<file path="src/rtl/gshare_predictor_pkg.sv">
// Shared types and default sizes for the gshare branch direction predictor.
// pred_meta_t is sized by the GSHARE_* defaults; instantiate with matching IDX_W/GHR_W.
package gshare_predictor_pkg;

    localparam int GSHARE_CTR_W = 2;
    localparam int GSHARE_IDX_W = 8;
    localparam int GSHARE_GHR_W = 8;

    typedef struct packed {
        logic [GSHARE_IDX_W-1:0] idx;
        logic [GSHARE_GHR_W-1:0] ghr;
    } pred_meta_t;

    // Weakly not-taken: MSB clear, all lower bits set.
    function automatic int ctr_init_value(input int ctr_w);
        return (1 << (ctr_w - 1)) - 1;
    endfunction

endpackage

</file>
<file path="src/rtl/gshare_predictor_if.sv">
// Fetch-side prediction and resolve-side update signals of the gshare predictor.
interface gshare_predictor_if #(
    parameter int PC_W = 32
);
    import gshare_predictor_pkg::*;

    logic            pred_valid;
    logic [PC_W-1:0] pred_pc;
    logic            pred_taken;
    pred_meta_t      pred_meta;

    logic            upd_valid;
    logic            upd_taken;
    logic            upd_mispredict;
    pred_meta_t      upd_meta;

    modport master (
        output pred_valid, pred_pc, upd_valid, upd_taken, upd_mispredict, upd_meta,
        input  pred_taken, pred_meta
    );

    modport slave (
        input  pred_valid, pred_pc, upd_valid, upd_taken, upd_mispredict, upd_meta,
        output pred_taken, pred_meta
    );

endinterface

</file>
<file path="src/rtl/gshare_predictor_sat_counter.sv">
// One saturating up/down direction counter of the predictor table.
module sat_counter
    import gshare_predictor_pkg::*;
#(
    parameter int CTR_W = GSHARE_CTR_W
) (
    input  logic             clk,
    input  logic             reset,
    input  logic             inc_en,
    input  logic             dir,
    output logic [CTR_W-1:0] value
);

    localparam logic [CTR_W-1:0] INIT_VAL = CTR_W'(ctr_init_value(CTR_W));
    localparam logic [CTR_W-1:0] MAX_VAL  = {CTR_W{1'b1}};
    localparam logic [CTR_W-1:0] MIN_VAL  = {CTR_W{1'b0}};
    localparam logic [CTR_W-1:0] ONE      = CTR_W'(1);

    logic [CTR_W-1:0] r_value;

    always_ff @(posedge clk) begin
        if (reset) begin
            r_value <= INIT_VAL;
        end else if (inc_en) begin
            // Hold at either end instead of wrapping.
            if (dir && (r_value != MAX_VAL)) begin
                r_value <= r_value + ONE;
            end else if (!dir && (r_value != MIN_VAL)) begin
                r_value <= r_value - ONE;
            end
        end
    end

    assign value = r_value;

endmodule

</file>
<file path="src/rtl/gshare_predictor.sv">
// Gshare predictor: PC xor global history indexes a table of saturating counters.
// Define GSHARE_GHR_EN for gshare; leave it undefined for a plain bimodal table.
module gshare_predictor
    import gshare_predictor_pkg::*;
#(
    parameter int CTR_W = GSHARE_CTR_W,
    parameter int IDX_W = GSHARE_IDX_W,
    parameter int GHR_W = GSHARE_GHR_W,
    parameter int PC_W  = 32
) (
    input  logic                 clk,
    input  logic                 reset,
    gshare_predictor_if.slave    bus
);

    localparam int NUM_CTR = 1 << IDX_W;

    logic [CTR_W-1:0] w_ctr [NUM_CTR];
    logic [NUM_CTR-1:0] w_wr_en;
    logic [IDX_W-1:0] w_pc_idx;
    logic [IDX_W-1:0] w_idx;
    logic [GHR_W-1:0] w_meta_ghr;
    logic             w_pred_taken;
    logic             w_unused;

    assign w_pc_idx = bus.pred_pc[IDX_W+1:2];

`ifdef GSHARE_GHR_EN
    logic [GHR_W-1:0] r_ghr;

    assign w_idx      = w_pc_idx ^ IDX_W'(r_ghr);
    assign w_meta_ghr = r_ghr;

    // A resolved mispredict rebuilds history from its snapshot, beating any same-cycle shift.
    always_ff @(posedge clk) begin
        if (reset) begin
            r_ghr <= '0;
        end else if (bus.upd_valid && bus.upd_mispredict) begin
            r_ghr <= {bus.upd_meta.ghr[GHR_W-2:0], bus.upd_taken};
        end else if (bus.pred_valid) begin
            r_ghr <= {r_ghr[GHR_W-2:0], w_pred_taken};
        end
    end

    assign w_unused = ^{bus.pred_pc[1:0], bus.pred_pc[PC_W-1:IDX_W+2],
                        bus.upd_meta.ghr[GHR_W-1]};
`else
    assign w_idx      = w_pc_idx;
    assign w_meta_ghr = '0;

    assign w_unused = ^{bus.pred_pc[1:0], bus.pred_pc[PC_W-1:IDX_W+2],
                        bus.upd_meta.ghr, bus.upd_mispredict};
`endif

    // Counter reads see pre-update state, so a same-index update lands next cycle.
    assign w_pred_taken   = w_ctr[w_idx][CTR_W-1];
    assign bus.pred_taken = w_pred_taken;
    assign bus.pred_meta  = '{idx: w_idx, ghr: w_meta_ghr};

    genvar gi;
    generate
        for (gi = 0; gi < NUM_CTR; gi++) begin : g_ctr
            assign w_wr_en[gi] = bus.upd_valid && (bus.upd_meta.idx == IDX_W'(gi));

            sat_counter #(
                .CTR_W (CTR_W)
            ) u_ctr (
                .clk    (clk),
                .reset  (reset),
                .inc_en (w_wr_en[gi]),
                .dir    (bus.upd_taken),
                .value  (w_ctr[gi])
            );
        end
    endgenerate

endmodule

</file>
<file path="src/flat_wrapper.sv">
// flat-port wrapper written by rule: the top's interface ports become plain ports
module gshare_predictor_flat import gshare_predictor_pkg::*;
#(
    parameter int CTR_W = GSHARE_CTR_W,
    parameter int IDX_W = GSHARE_IDX_W,
    parameter int GHR_W = GSHARE_GHR_W,
    parameter int PC_W  = 32
)
  (clk, reset, bus_pred_valid, bus_pred_pc, bus_upd_valid, bus_upd_taken, bus_upd_mispredict, bus_upd_meta, bus_pred_taken, bus_pred_meta);
  gshare_predictor_if #(.PC_W(PC_W)) bus_i ();
  input  logic clk;
  input  logic reset;
  input wire logic [$bits(bus_i.pred_valid)-1:0] bus_pred_valid;
  input wire logic [$bits(bus_i.pred_pc)-1:0] bus_pred_pc;
  input wire logic [$bits(bus_i.upd_valid)-1:0] bus_upd_valid;
  input wire logic [$bits(bus_i.upd_taken)-1:0] bus_upd_taken;
  input wire logic [$bits(bus_i.upd_mispredict)-1:0] bus_upd_mispredict;
  input wire logic [$bits(bus_i.upd_meta)-1:0] bus_upd_meta;
  output wire logic [$bits(bus_i.pred_taken)-1:0] bus_pred_taken;
  output wire logic [$bits(bus_i.pred_meta)-1:0] bus_pred_meta;
  assign bus_i.pred_valid = bus_pred_valid;
  assign bus_i.pred_pc = bus_pred_pc;
  assign bus_i.upd_valid = bus_upd_valid;
  assign bus_i.upd_taken = bus_upd_taken;
  assign bus_i.upd_mispredict = bus_upd_mispredict;
  assign bus_i.upd_meta = bus_upd_meta;
  assign bus_pred_taken = bus_i.pred_taken;
  assign bus_pred_meta = bus_i.pred_meta;
  gshare_predictor #(.CTR_W(CTR_W), .IDX_W(IDX_W), .GHR_W(GHR_W), .PC_W(PC_W)) u_core (.clk(clk), .reset(reset), .bus(bus_i));
endmodule
</file>
<file path="config.mk">
export PLATFORM = ihp-sg13g2
export DESIGN_NAME = gshare_predictor_flat
export DESIGN_NICKNAME = d
export VERILOG_FILES = /design/src/rtl/gshare_predictor_pkg.sv /design/src/rtl/gshare_predictor_if.sv /design/src/rtl/gshare_predictor_sat_counter.sv /design/src/rtl/gshare_predictor.sv /design/src/flat_wrapper.sv
export SDC_FILE = /design/constraint.sdc
export NUM_CORES = 1
export LEC_CHECK = 0
export ABC_AREA = 0
export BUFFER_PORTS_ARGS = -buffer_cell sg13g2_buf_4
export CAP_MARGIN = 0
export CORE_MARGIN = 20
export CORE_UTILIZATION = 35
export CTS_CLUSTER_SIZE = 8
export DETAILED_ROUTE_END_ITERATION = 7
export GPL_TIMING_DRIVEN = 0
export PLACE_DENSITY = 0.58
export SYNTH_ARGS = -nofsm -noshare
export SYNTH_HDL_FRONTEND = slang
export SYNTH_HIERARCHICAL = 1
export SYNTH_SLANG_ARGS = --single-unit
export TNS_END_PERCENT = 100
</file>
<file path="constraint.sdc">
create_clock -name clk -period 1.8 [get_ports clk]
set_clock_uncertainty 0.15 [all_clocks]
set_input_delay 0.18 -clock clk [delete_from_list [all_inputs] [get_ports clk]]
set_output_delay 0.18 -clock clk [all_outputs]
set_load 0.02 [all_outputs]
</file>
<file path="ihp-sg13g2_excerpts/config.mk">
# From ihp-sg13g2/config.mk (excerpt)
# A value set with ?= is a default, which the design's own settings replace.
export DONT_USE_CELLS += \
sg13g2_lgcp_1 \
sg13g2_sighold \
sg13g2_slgcp_1 \
sg13g2_dfrbp_2
export CORE_MARGIN ?= 17.5
export PLACE_DENSITY ?= 0.65
export MIN_ROUTING_LAYER    ?= Metal2
export MAX_ROUTING_LAYER    ?= Metal5
</file>
<file path="ihp-sg13g2_excerpts/tech.lef">
# From ihp-sg13g2/lef/sg13g2_tech.lef (excerpt)
LAYER Metal1
  TYPE ROUTING ;
  DIRECTION HORIZONTAL ;
  PITCH 0.42 ;
  WIDTH 0.16 ;
END Metal1
LAYER Metal2
  TYPE ROUTING ;
  DIRECTION VERTICAL ;
  PITCH 0.48 ;
  WIDTH 0.20 ;
END Metal2
LAYER Metal3
  TYPE ROUTING ;
  DIRECTION HORIZONTAL ;
  PITCH 0.42 ;
  WIDTH 0.20 ;
END Metal3
LAYER Metal4
  TYPE ROUTING ;
  DIRECTION VERTICAL ;
  PITCH 0.48 ;
  WIDTH 0.20 ;
END Metal4
LAYER Metal5
  TYPE ROUTING ;
  DIRECTION HORIZONTAL ;
  PITCH 0.42 ;
  WIDTH 0.20 ;
END Metal5
# From ihp-sg13g2/lef/sg13g2_stdcell.lef (excerpt)
SITE CoreSite
  CLASS CORE ;
  SIZE 0.48 BY 3.78 ;
END CoreSite
</file>
<file path="ihp-sg13g2_excerpts/setRC.tcl">
# From ihp-sg13g2/setRC.tcl (excerpt)
# Resistance in kohm and capacitance in pF, per um of wire. Final timing uses extracted values instead.
set_layer_rc -layer Metal2 -resistance 2.53519E-03 -capacitance 1.69121E-04
set_layer_rc -layer Metal3 -resistance 1.54329E-03 -capacitance 1.82832E-04
set_layer_rc -layer Metal4 -resistance 6.31424E-04 -capacitance 1.66454E-04
set_layer_rc -layer Metal5 -resistance 6.84051E-04 -capacitance 8.57431E-05
set_wire_rc -signal -resistance 2.07259E-03 -capacitance 1.73072E-04
set_wire_rc -clock -resistance 2.48603E-03 -capacitance 1.44812E-04
</file>
<file path="ihp-sg13g2_excerpts/cells.lib">
/* An excerpt, not the whole library; the values are those that the flow read. It holds, for a
   selection of cell families, the type with the most total area after synthesis (run 1). It also
   covers part of the worst setup path after layout (run 1). Delay tables are given for some arcs of
   that path. Where several tables fit an arc's edges, the slowest sets its delay; tables that set
   no delay on this path are left out. Further tables are examples, with their first few index
   points only. Everything else is left out. */
/* ihp-sg13g2/lib/sg13g2_stdcell_typ_1p20V_25C.lib */
library (sg13g2_stdcell_typ_1p20V_25C) {
  delay_model : table_lookup;
  capacitive_load_unit (1,pf);
  leakage_power_unit : "1pW";
  time_unit : "1ns";
  voltage_unit : "1V";
  nom_temperature : 25;
  nom_voltage : 1.2;
  operating_conditions (sg13g2_stdcell_typ_1p20V_25C) {
    process : 1;
    temperature : 25;
    voltage : 1.2;
  }
  lu_table_template (TIMING_DELAY_7x7ds1) {
    variable_1 : input_net_transition;
    variable_2 : total_output_net_capacitance;
  }
  power_lut_template (passive_POWER_7x1ds1) {
    variable_1 : input_transition_time;
  }
  cell (sg13g2_a21oi_2) {
    area : 14.5152;
    cell_leakage_power : 228.946;
    pin (Y) {
      direction : "output";
      function : "!((A1*A2)+B1)";
      max_capacitance : 0.6;
    }
    pin (A1) {
      direction : "input";
      capacitance : 0.00581304;
    }
    pin (A2) {
      direction : "input";
      capacitance : 0.00608028;
    }
    pin (B1) {
      direction : "input";
      capacitance : 0.00564011;
    }
  }
  cell (sg13g2_a22oi_1) {
    area : 10.8486;
    pin (Y) {
      direction : "output";
      function : "!((A1*A2)+(B1*B2))";
      max_capacitance : 0.3;
      timing () {
        related_pin : "A2";
        timing_sense : negative_unate;
        timing_type : combinational;
        when : "(A1 * B1)";
        cell_fall (TIMING_DELAY_7x7ds1) {
          index_1 ("0.0186, 0.0966, 0.174, 0.3294, 0.6408, 1.263, 2.5074");
          index_2 ("0.001, 0.0234, 0.039, 0.0648, 0.108, 0.18, 0.3");
          values ( \
            "0.0483823, 0.143352, 0.207556, 0.313234, 0.489833, 0.783476, 1.27286", \
            "0.0785711, 0.180684, 0.24529, 0.35105, 0.527692, 0.821877, 1.31111", \
            "0.0991092, 0.213344, 0.280313, 0.387183, 0.563914, 0.857796, 1.34772", \
            "0.128457, 0.267354, 0.341973, 0.455268, 0.635353, 0.929886, 1.41931", \
            "0.169431, 0.35269, 0.443231, 0.572798, 0.768603, 1.07312, 1.56514", \
            "0.22376, 0.479604, 0.596449, 0.759849, 0.99071, 1.33081, 1.84813", \
            "0.296955, 0.653392, 0.818748, 1.03711, 1.3335, 1.7479, 2.33821" \
          );
        }
      }
    }
    pin (A1) {
      direction : "input";
      capacitance : 0.00310361;
    }
    pin (A2) {
      direction : "input";
      capacitance : 0.00309569;
    }
    pin (B1) {
      direction : "input";
      capacitance : 0.00303787;
    }
    pin (B2) {
      direction : "input";
      capacitance : 0.00301539;
    }
  }
  cell (sg13g2_dfrbpq_1) {
    area : 48.9888;
    cell_leakage_power : 510.516;
    pin (Q) {
      direction : "output";
      function : "IQ";
      max_capacitance : 0.3;
    }
    pin (CLK) {
      direction : "input";
      capacitance : 0.00276968;
      internal_power () {
        rise_power (passive_POWER_7x1ds1) {
          index_1 ("0.0186, 0.0966, 0.174");
          values ( \
            "0.0110468, 0.0106605, 0.0106869" \
          );
        }
      }
    }
    pin (D) {
      direction : "input";
      capacitance : 0.00141962;
    }
    pin (RESET_B) {
      direction : "input";
      capacitance : 0.00508666;
    }
    ff (IQ,IQN) {
      clear : "RESET_B'";
      clocked_on : "CLK";
      next_state : "D";
    }
  }
  cell (sg13g2_nor2_1) {
    area : 7.2576;
    cell_leakage_power : 82.9235;
    pin (Y) {
      direction : "output";
      function : "!(A+B)";
      max_capacitance : 0.3;
    }
    pin (A) {
      direction : "input";
      capacitance : 0.00304068;
    }
    pin (B) {
      direction : "input";
      capacitance : 0.00291906;
    }
  }
  cell (sg13g2_o21ai_1) {
    area : 9.072;
    pin (Y) {
      direction : "output";
      function : "!((A1+A2)*B1)";
      max_capacitance : 0.3;
      timing () {
        related_pin : "A2";
        timing_sense : negative_unate;
        timing_type : combinational;
        cell_fall (TIMING_DELAY_7x7ds1) {
          index_1 ("0.0186, 0.0966, 0.174, 0.3294, 0.6408, 1.263, 2.5074");
          index_2 ("0.001, 0.0234, 0.039, 0.0648, 0.108, 0.18, 0.3");
          values ( \
            "0.0393224, 0.133673, 0.19786, 0.304057, 0.481726, 0.777599, 1.27088", \
            "0.0625656, 0.168741, 0.233757, 0.340186, 0.518086, 0.81456, 1.30742", \
            "0.0752713, 0.197652, 0.26575, 0.373535, 0.551716, 0.848064, 1.34173", \
            "0.0903018, 0.244209, 0.320506, 0.435625, 0.617644, 0.914489, 1.40805", \
            "0.105905, 0.314431, 0.408094, 0.540585, 0.739224, 1.04678, 1.54334", \
            "0.119384, 0.412472, 0.536391, 0.703169, 0.938571, 1.28172, 1.80436", \
            "0.127418, 0.532428, 0.707497, 0.935265, 1.23622, 1.65535, 2.25106" \
          );
        }
      }
    }
    pin (A1) {
      direction : "input";
      capacitance : 0.00337155;
    }
    pin (A2) {
      direction : "input";
      capacitance : 0.0033406;
    }
    pin (B1) {
      direction : "input";
      capacitance : 0.00320963;
    }
  }
}
</file>
# ---- Word level (Yosys, flattened, before mapping)
# Cells that the tools add are included.
dict set report totals {
  word_cells 3334
  register_bits 512
  in_bits 54
}
dict set report op_classes {
  n_bitwise 1
  mux 515
  order_cmp 1
  add_sub_neg 512
  n_eq_ne 511
  n_reduce_logical 1538
}
# cell count
set ops {}
lappend ops {{2-to-1 mux 2 bit} 514}
lappend ops {{== test 8 bit, second input constant} 128}
lappend ops {{nonzero test 2 bit} 512}
lappend ops {{logical AND 1 bit} 768}
lappend ops {{adder 2 x 1 -> 2 bit, second input constant} 256}
lappend ops {{== test 8 x 7 -> 1 bit, second input constant} 64}
lappend ops {{!= test 2 bit, second input constant} 256}
lappend ops {{AND reduction 2 bit} 256}
lappend ops {{subtractor 2 x 1 -> 2 bit, second input constant} 256}
lappend ops {{== test 8 x 6 -> 1 bit, second input constant} 32}
lappend ops {{== test 8 x 5 -> 1 bit, second input constant} 16}
lappend ops {{== test 8 x 4 -> 1 bit, second input constant} 8}
lappend ops {{== test 8 x 3 -> 1 bit, second input constant} 4}
lappend ops {{binary-select mux 2 bit (select 8 bit)} 1}
lappend ops {{== test 8 x 2 -> 1 bit, second input constant} 2}
lappend ops {{>= comparator 9 bit, second input constant} 1}
lappend ops {{inverter 8 -> 9 bit} 1}
lappend ops {{== test 8 x 1 -> 1 bit, second input constant} 1}
lappend ops {{logical NOT 8 bit} 1}
lappend ops {{logical NOT 1 bit} 1}

# ---- Depth between registers and ports, before layout
# Gate-level depths: netlist (run 1).
dict set report depth {
  ltp_word 4
  depth_mapped 10
}

# ---- Hierarchy
# Netlist (run 1), hierarchy kept.
# module seq_area_each_um2 cells_each n_inst area_per_inst_um2
set modules_own_cells {}
lappend modules_own_cells {sat_counter 98.0 14 256 208.6}
lappend modules_own_cells {gshare_predictor 0.0 565 1 6891.0}

# ---- Worst setup path after synthesis (run 1)
# OpenSTA, ideal clock, no wires.
dict set report synth_timing {
  path_type {input to output}
  from {input port bus_pred_pc[4]}
  to {output port bus_pred_taken}
  n_path_buf 2
  arrival_time_ns 1.163
  path_slack_ns 0.307
  path_stages 8
  path_cell_list {buf_16 > buf_16 > mux4_1 > nor4_1 > or4_1 > nor4_2 > a221oi_1 > o21ai_1}
}
dict set report synth_via {
  elab_chain_len 4
}
# element line
set synth_rtl {}
lappend synth_rtl {{start, declared} flat_wrapper.sv:14} ;# input wire logic [$bits(bus_i.pred_pc)-1:0] bus_pred_pc;
lappend synth_rtl {{inverter 8 -> 9 bit (not written as such)} gshare_predictor.sv:56} ;# assign w_pred_taken = w_ctr[w_idx][CTR_W-1];
lappend synth_rtl {{binary-select mux 2 bit (select 8 bit)} gshare_predictor.sv:56}
lappend synth_rtl {{2-to-1 mux 2 bit (not written as such) (2 in a row)} gshare_predictor.sv:56}
lappend synth_rtl {{end, declared} flat_wrapper.sv:19} ;# output wire logic [$bits(bus_i.pred_taken)-1:0] bus_pred_taken;
# No other way between the ends. The select of a mux whose other input is x is not followed.

# ---- Final worst setup path (run 1)
dict set report layout_timing {
  from {input port bus_pred_pc[5]}
  to {output port bus_pred_taken}
}
# Same word-level chain as after synthesis.

# ---- The excerpt's cells in the synthesized netlist (run 1)
# cell count total_area_um2
set synth_cell_usage {}
lappend synth_cell_usage {dfrbpq_1 512 25082.3}
lappend synth_cell_usage {nor2_1 526 3817.5}
lappend synth_cell_usage {a21oi_2 256 3715.9}
lappend synth_cell_usage {a22oi_1 258 2798.9}
lappend synth_cell_usage {o21ai_1 267 2422.2}
lappend synth_cell_usage {{types not in the excerpt (30)} 2330 22460.5}
lappend synth_cell_usage {{all cells} 4149 60297.3}

# ---- Slew, load and delay along the final worst setup path (run 1)
# With extracted wires. A load is pins plus wire; the timer also models wire resistance, so a delay can differ from the table's value at that load.
dict set report layout_launch {
  path_type {input to output}
  port_arrival_ns 0.1800
}
# cell arc edge_in_out input_wire_delay_ns input_slew_ns load_pF cell_delay_ns out_arrival_ns
set layout_path_arcs {}
lappend layout_path_arcs {buf_8 {A to X} {rise to rise} 0.0002 0.0003 0.0607 0.0682 0.2484}
lappend layout_path_arcs {buf_2 {A to X} {rise to rise} 0.0034 0.0419 0.0992 0.2083 0.4601}
lappend layout_path_arcs {buf_4 {A to X} {rise to rise} 0.0051 0.2077 0.0306 0.1772 0.6425}
lappend layout_path_arcs {buf_4 {A to X} {rise to rise} 0.0002 0.0529 0.1041 0.1708 0.8134}
lappend layout_path_arcs {inv_2 {A to Y} {rise to fall} 0.0018 0.1153 0.0592 0.1402 0.9554}
lappend layout_path_arcs {mux2_1 {S to X} {fall to rise} 0.0014 0.1092 0.0122 0.1867 1.1435}
lappend layout_path_arcs {a22oi_1 {A2 to Y} {rise to fall} 0.0002 0.0652 0.0109 0.1101 1.2539}
lappend layout_path_arcs {a221oi_1 {A1 to Y} {fall to rise} 0.0002 0.1166 0.0204 0.3167 1.5708}
lappend layout_path_arcs {o21ai_1 {A2 to Y} {rise to fall} 0.0006 0.3109 0.0037 0.1066 1.6780}
lappend layout_path_arcs {o21ai_1 {B1 to Y} {fall to rise} 0.0000 0.0670 0.0310 0.1558 1.8338}
lappend layout_path_arcs {buf_4 {A to X} {rise to rise} 0.0014 0.3282 0.0227 0.2054 2.0407}
dict set report layout_capture {
  arrival_time_ns 2.0410
  required_time_ns 1.4700
  path_slack_ns -0.5710
}

==> metrics.cfg, run 1 <==
[routing]
post_drt_wl_per_cell_um=26.5
vias_per_cell=5.89
drt_iter0_drc=1522
via_count=28400
wirelength_mm=128
drc=0
first_pass_iters=6
ant_nets=0

[grt]
grt_pass1_vias=27000
overflow=0
grt_pass1_wl_mm=191
antenna_found_initial=0
grt_max_degree=17
grtUsageTotal=0.0783

[worst_setup_path]
critPathLaunchType=input port
r2r_start=u_core/g_ctr[156].u_ctr/value[0]
worstSetupEndpointType=primary output
r2r.worst_path.cells=3
reg2reg_slack_ps=1010
crit_type=input port to primary output
cp_max_fo=8
arrival_ps=2040
r2r_end=u_core/g_ctr[156].u_ctr/value[0]
worstPathRequired_ps=1470

[timing]
fin_tns_setup_ps=-571
hold_viol=0
drv_slew=0
rsz0062_at_grt=true
drv_fanout=1
setup_violations=1
relSlewSlack=0.828
clock.fmax_mhz=422
fin_ws_ps=-571
min_period_over_period=1.32
worst_hold_slack_ps=171
worst_slew_pin_slew_ps=431
fin_crit_ps=2370

[logic_synthesis]
ys_seq_area_frac=0.416
ys_ff_latch=512
synth_xor_area_frac=0
yosys-mux-area-fraction=0.0452
synthSimpleGateAreaFrac=0.224
synth_comb_area_leader=compound AO/OA/AOI/OAI gates
synthCells=4149
postSynthAreaPerCell_um2=14.5
yosys_warnings=260
yosysUniqueCellTypes=35
synth_compound_gate_area_share=0.243
syn_area_um2=60300

[final_layout]
largest_register_ffs=512
nNetsFinal=4877
final_common_cell=nor2_1
finalNonFillerCells=4821
final_cell_mix=nor2_1 (526), tiehi (512), dfrbpq_1 (511), buf_1 (338), nand2_1 (270)
fin_util=0.404
fill_cells=10700
n_antenna_cell=0
drive_gt1_frac=0.0925
area_growth_pct=14.3

[job]
drv_cap=0

[die]
rows=109
die_h_um=455
taps=0
start_util=0.353
die_w_um=455
die-area_um2=207000
core-area_um2=171000
ioPinCount=71

[power]
pwr-share-comb=0.070
netSwitchingFraction=0.179
internal_power_mw=22.5
p_clk_frac=0.370
leakagePower_nw=6690
seq_power_share=0.560
vdd_drop_max_uv=11800
power_switching_mw=4.92
power_density_nw_per_um2=398

[cts]
h-tree-depth=4
cts_buffers=81
cts.sinks=512
holdBufCountCts=0
clk_latency_ps=340
clock_tree.root_cell=buf_16
cts_tree=built
cts_buffer_depth=3
path_clk_slew_ps=30

[run_status]
violations=fanout limit, setup timing
status=finished with violations

[min_path]
hold_depth=2
min-delay-start=u_core/g_ctr[212].u_ctr/value[1]
min_to=u_core/g_ctr[212].u_ctr/value[0]
min_path_type=register to register

[placement]
numPortBuffers=16
place_congestion=0.464
hpwl_mm=94.9
placed_cells=4705

critical path: stages:
cell and delay [ps]:
buf_8 70, buf_2 210, buf_4 180, buf_4 170, inv_2 140, mux2_1 190, a22oi_1 110, a221oi_1 320
o21ai_1 110, o21ai_1 160, buf_4 210
cell type report:
class	count	area (um^2)	share of cell area
Sequential cell	512	25100	0.364
Buffer	90	1070	0.0155
Multi-Input combinational cell	3026	31000	0.449
Tie cell	520	3770	0.0547
Timing Repair Buffer	328	2930	0.0424
Clock buffer	81	3670	0.0533
Inverter	264	1450	0.0210
metrics by stage:
stage | total power, mW | worst slack (ps) | area [um^2]
3_3_place_gp | 17.5 | -1900 | 62400
6_report | 27.4 | -571 | 68900
3_5_place_dp | 17.3 | -2360 | 64500
5_1_grt | 28.2 | -689 | 68900
4_1_cts | 27.5 | -558 | 68600
2_1_floorplan | 16.5 | 307 | 62200
power groups by stage:
stage	clock [mW]	sequential [mW]	combinational (mW)
floorplan	0	15.4	1.13
global placement	0	15.5	2.02
detailed placement	0	15.5	1.85
CTS	10.3	15.4	1.90
global route	10.7	15.4	2.12
finish	10.2	15.4	1.91
Yosys cell counts:
master,instances,area [um^2]
a21oi_2,256,3720
buf_2,9,81.6
inv_4,1,10.9
nand3_1,15,136
tielo,1,7.26
tiehi,256,1860
inv_1,261,1420
o21ai_1,267,2420
buf_8,8,189
a21o_1,256,3250
or4_1,1,14.5
nor2_1,526,3820
buf_4,5,72.6
or2_1,257,2330
nand2b_2,1,14.5
mux2_1,18,327
mux4_1,63,2400
nor4_2,2,43.5
dfrbpq_1,512,25100
a22oi_1,258,2800
inv_2,2,14.5
nor2b_1,265,2400
nand2_1,284,2060
nor3_1,12,109
buf_1,63,457
a221oi_1,6,87.1
a21oi_1,259,2350
nand4_1,2,21.8
and4_1,1,14.5
and2_1,2,18.1
nand2b_1,262,2380
buf_16,5,227
and3_1,2,25.4
nor4_1,8,87.1
nor3_2,3,49.0
how the worst max path moves through the flow:
stage	cells past startpoint	end	start	slack (ps)
after floorplan	8	bus_pred_taken	bus_pred_pc[4]	310
after global placement	4	u_core/g_ctr[104].u_ctr/value[1]	bus_upd_taken	-1900
after detailed placement	12	bus_pred_taken	bus_pred_pc[4]	-2360
after CTS	12	bus_pred_taken	bus_pred_pc[4]	-560
after global routing	15	bus_pred_taken	bus_pred_pc[4]	-690
final	11	bus_pred_taken	bus_pred_pc[5]	-570
logic make-up (layout without fill, tap and decap cells):
group / Yosys count / after routing
flip-flops: 512 / 512
other: 257 / 520
buffers and inverters: 354 / 763
multiplexers: 81 / 81
AO/OA/AOI/OAI: 1302 / 1302
AND/OR/NAND/NOR: 1643 / 1643
repair_timing:
action	in CTS	in global routing
cloned	0	0
pin swaps	8	10
endpoints found under the setup margin	66	217
resized for setup	64	16
setup buffers	11	25
layer usage:
layer,track usage,up-vias,wire (um)
Metal1,-,15200,-
Metal2,0.187,12600,66400
Metal4,0.00154,5,3380
Metal5,0,-,19
Metal3,0.130,531,58200
Note: power is estimated with default switching activity, not from simulation.
==> run 2, diff against run 1 <==
- BUFFER_PORTS_ARGS: -buffer_cell sg13g2_buf_4 -> not set
- DONT_BUFFER_PORTS: not set -> 1
==> run 2 against run 1 <==
- the flow finishes with violations (hold timing, fanout limit, setup timing)
- largest cell class unchanged
- clock power is essentially flat
- critical path depth shrank 1
- sequential share of layout area grew 0.99 points
- critical endpoint unchanged
- flip-flop and latch count is the same
- critical path type unchanged
==> metrics.cfg, run 2 (synthesis results as in run 1) <==
[grt]
grtUsageTotal=0.0731
grt.busiest_layer=Metal2
overflow=0
grtUsagemetal2=0.173
grt_pass1_vias=25900
metal4_usage=0.000699
antenna_found_initial=0
grtUsagemetal3=0.123
grt_max_degree=769
grt_pass1_wl_mm=181

[timing]
drv_fanout=1
rsz0062_at_grt=true
worst_slew_pin_slew_ps=1750
min_period_over_period=1.27
hold_viol=36
fin_crit_ps=2280
fin_ws_ps=-479
relSlewSlack=0.301
clock.fmax_mhz=439
worst_hold_slack_ps=-122
fin_tns_setup_ps=-479
drv_slew=0
setup_violations=1

[cts]
cts_buffer_depth=3
holdBufCountCts=0
cts_buffers=81
path_clk_slew_ps=30
clock_tree.root_cell=buf_16
h-tree-depth=4
cts.sinks=512
clk_latency_ps=340
cts_tree=built

[power]
p_clk_frac=0.374
vdd_drop_max_uv=15100
internal_power_mw=22.5
power_switching_mw=4.56
netSwitchingFraction=0.169
pwr-share-comb=0.059
seq_power_share=0.567
power_density_nw_per_um2=403
leakagePower_nw=6800

[die]
die_h_um=455
die-area_um2=207000
start_util=0.353
core-area_um2=171000
taps=0
ioPinCount=71
die_w_um=455
rows=109

[routing]
post_drt_wl_per_cell_um=26.1
drc=0
via_count=27300
drt_iter0_drc=1403
ant_nets=0
vias_per_cell=5.96
wirelength_mm=120
first_pass_iters=7

[min_path]
min_path_type=input port to register
min-delay-start=reset
hold_depth=1
min_to=u_core/g_ctr[126].u_ctr/value[1]

[worst_setup_path]
path_delay_family=buffers and inverters
cp_max_fo=8
worstPathRequired_ps=1470
crit_path_cell_trace=buf_8 > buf_4 > buf_4 > buf_2 > inv_2 > mux2_1 > a22oi_1 > a221oi_1 > o21ai_1 > o21ai_1
crit_type=input port to primary output
critPathLaunchType=input port
arrival_ps=1950
r2r.worst_path.cells=3
worstSetupEndpointType=primary output
r2r_start=u_core/g_ctr[21].u_ctr/value[0]
reg2reg_slack_ps=1010
max_stage_delay_ps=360
cp_slowest_cell=a221oi_1
r2r_end=u_core/g_ctr[21].u_ctr/value[0]
cp_num_buf_inv=5

[run_status]
status=finished with violations
violations=hold timing, fanout limit, setup timing

[final_layout]
final_common_cell=nor2_1
fill_cells=10700
largest_register_ffs=512
nNetsFinal=4638
final_cell_mix=nor2_1 (525), tiehi (512), dfrbpq_1 (511), nand2_1 (268), o21ai_1 (267)
area_growth_pct=11.3
drive_gt1_frac=0.0954
multi_input_area_um2=31000
n_antenna_cell=0
seq_area_um2=25100
finalNonFillerCells=4582

[placement]
hpwl_mm=78.5
placed_cells=4465
numPortBuffers=0
pre_cts_ws_ps=-2260
place_congestion=0.464

[job]
drv_cap=0

run 2: worst max path at each step:
stage,from,to,slack (ps),cells after the start
after floorplan,bus_pred_pc[4],bus_pred_taken,310,8
after global placement,bus_pred_pc[5],bus_pred_taken,-530,7
after detailed placement,bus_pred_pc[4],bus_pred_taken,-2260,11
after CTS,bus_pred_pc[4],bus_pred_taken,-500,14
after global routing,bus_pred_pc[4],bus_pred_taken,-630,14
final,bus_pred_pc[5],bus_pred_taken,-480,10
run 2: final cells by class:
cell class | count | share of cell area
multi-input cells | 3026 | 0.462
flip-flops and latches | 512 | 0.374
tie cells | 520 | 0.0562
clock buffers | 81 | 0.0547
inverters | 264 | 0.0215
plain buffers | 90 | 0.0162
repair buffers | 89 | 0.0159
run 2: power by group through the flow:
stage	clock, mW	combinational (mW)	sequential, mW
6_report	10.1	1.59	15.4
5_1_grt	10.7	1.82	15.4
4_1_cts	10.3	1.63	15.4
3_5_place_dp	0	1.57	15.5
3_3_place_gp	0	1.53	15.5
2_1_floorplan	0	1.13	15.4
run 2: through the flow:
stage          utilization  hold slack, ps  area [um^2]  power (mW)
5_1_grt              0.393             115        67100        27.9
3_5_place_dp         0.366             174        62600        17.0
3_3_place_gp         0.364             173        62200        17.0
6_report             0.393            -122        67100        27.1
4_1_cts              0.391            80.1        66800        27.3
2_1_floorplan            -            85.9        62200        16.5
run 2: repair_timing:
item,in CTS,in global routing
resized for setup,68,14
gates cloned,0,0
setup buffers,14,22
pin swaps,8,10
setup endpoints to repair,68,167
run 2: routing by layer:
layer   part of all wire  vias up  wire length [um]
Metal5           0.00023        -                28
Metal4             0.028       10              3320
Metal3              0.46      443             54900
Metal2              0.51    12100             61200
Metal1                 -    14700                 -
==> run 3, diff against run 2 <==
- CORE_UTILIZATION: 35 -> 50
- PLACE_DENSITY: 0.58 -> 0.75
==> run 3 against run 2 <==
- the flow still finishes with violations (hold timing, fanout limit, setup timing)
- clock power about the same
- highest routed layer unchanged
- first-iteration DRC count up 35%
- global-route usage grew 2.4 points
- combinational power barely moved
- design area did not move
==> metrics.cfg, run 3 (synthesis results as in run 1) <==
[run_status]
status=finished with violations
violations=hold timing, fanout limit, setup timing

[timing]
fin_crit_ps=2200
worst_hold_slack_ps=-139
setup_violations=1
min_period_over_period=1.22
drv_fanout=1
relSlewSlack=0.518
fin_ws_ps=-399
drv_slew=0
hold_viol=34
worst_slew_pin_slew_ps=1210
rsz0062_at_grt=true
clock.fmax_mhz=455

[cts]
clk_latency_ps=330
h-tree-depth=4
cts_tree=built
cts_buffers=81
cts.sinks=512
path_clk_slew_ps=20
clock_tree.root_cell=buf_16
cts_buffer_depth=3

[final_layout]
area_growth_pct=11.3
fin_area_um2=67100
nNetsFinal=4644
fill_cells=6489
fin_util=0.562
drive_gt1_frac=0.0955
final_cell_mix=nor2_1 (524), tiehi (512), dfrbpq_1 (507), nand2_1 (268), o21ai_1 (267)
n_antenna_cell=0
largest_register_ffs=512
final_common_cell=nor2_1

[worst_setup_path]
path_delay_family=compound AO/OA/AOI/OAI gates
max_stage_delay_ps=270
crit_path_cell_trace=buf_16 > buf_16 > buf_2 > buf_16 > buf_8 > mux4_1 > mux2_2 > a221oi_1 > a221oi_1 > o21ai_1 > o21ai_1
r2r.worst_path.cells=3
critPathLaunchType=input port
cp_slowest_cell=o21ai_1
cp_num_buf_inv=5
crit_top_cell=buf_16
cp_num_cells=11
cp-startpoint=bus_pred_pc[4]
r2r_start=u_core/g_ctr[40].u_ctr/value[0]
crit_type=input port to primary output
worstPathRequired_ps=1470
worstSetupEndpointType=primary output
cp_max_fo=8
arrival_ps=1870

[routing]
post_drt_wl_per_cell_um=25.2
ant_nets=0
first_pass_iters=5
drc=0
drt_iter0_drc=1888
vias_per_cell=6.14
via_count=28200
wirelength_mm=116

[grt]
grt_max_degree=769
antenna_found_initial=0
grtUsageTotal=0.0975
overflow=0
grt_pass1_wl_mm=175
grt_pass1_vias=25800

[power]
p_clk_frac=0.373
vdd_drop_max_uv=6730
leakagePower_nw=3620
pwr-share-comb=0.058
power_density_nw_per_um2=402
power_switching_mw=4.52
netSwitchingFraction=0.167
internal_power_mw=22.5
seq_power_share=0.569

[die]
die_h_um=387
ioPinCount=71
rows=91
die-area_um2=150000
die_w_um=387
start_util=0.505
core-area_um2=119000
taps=0

[min_path]
min-delay-start=reset
hold_depth=1
min_path_type=input port to register

[placement]
hpwl_mm=76.4
placedInstanceArea_um2=62600
pre_cts_ws_ps=-1980
numPortBuffers=0
place_congestion=0.469

[job]
drv_cap=0

[run 3: power groups by stage]
stage	sequential, mW	combinational, mW	clock, mW
after global routing	15.4	1.83	10.6
after floorplan	15.4	1.13	0
after global placement	15.5	1.46	0
after CTS	15.4	1.57	10.1
after detailed placement	15.5	1.53	0
final	15.4	1.56	10.1
[run 3: per-layer routing]
metal	routed length [um]	track usage	vias to the layer above	share of wire
Metal5	148	0	-	0.0013
Metal4	5070	0.00162	18	0.044
Metal3	51400	0.160	733	0.44
Metal2	59200	0.236	12700	0.51
Metal1	-	-	14700	-
[run 3: area by class of cell]
class	count	area, um^2	share of cell area
Multi-Input combinational cell	3026	31000	0.462
Sequential cell	512	25100	0.374
Tie cell	520	3770	0.0562
Clock buffer	81	3670	0.0547
Inverter	264	1450	0.0215
Timing Repair Buffer	95	1100	0.0164
Buffer	90	1050	0.0156
[run 3: worst paths after layout]
| kind | endpoint | slack, ps |
|---|---|---|
| setup / recovery | bus_pred_taken | -400 |
| hold / removal | u_core/g_ctr[243].u_ctr/value[1] | -140 |
| setup reg to reg | u_core/g_ctr[40].u_ctr/value[0] | 960 |
| hold reg to reg | u_core/g_ctr[159].u_ctr/value[0] | 180 |
[run 3: stage by stage]
| stage | hold WS (ps) | TNS (ps) | instances | total power [mW] |
|---|---|---|---|---|
| 2_1_floorplan | 85.9 | 0 | 4412 | 16.5 |
| 3_3_place_gp | 172 | -44780 | 4412 | 16.9 |
| 3_5_place_dp | 176 | -76710 | 4465 | 17.0 |
| 4_1_cts | 0.117 | -435 | 4553 | 27.1 |
| 5_1_grt | 40.7 | -1190 | 4588 | 27.8 |
| 6_report | -139 | -399 | 4588 | 27.0 |
[run 3: what timing repair did]
item / CTS / global route
resized for setup: 71 / 21
pin swaps: 12 / 19
setup buffers: 7 / 35
hold buffers: 0 / 0
setup endpoints to repair: 59 / 153
[run 3: worst reg2reg max path: stages (launching register included)]
cell and delay, ps:
dfrbpq_1 230, or2_1 120, a21oi_2 70, o21ai_1 130
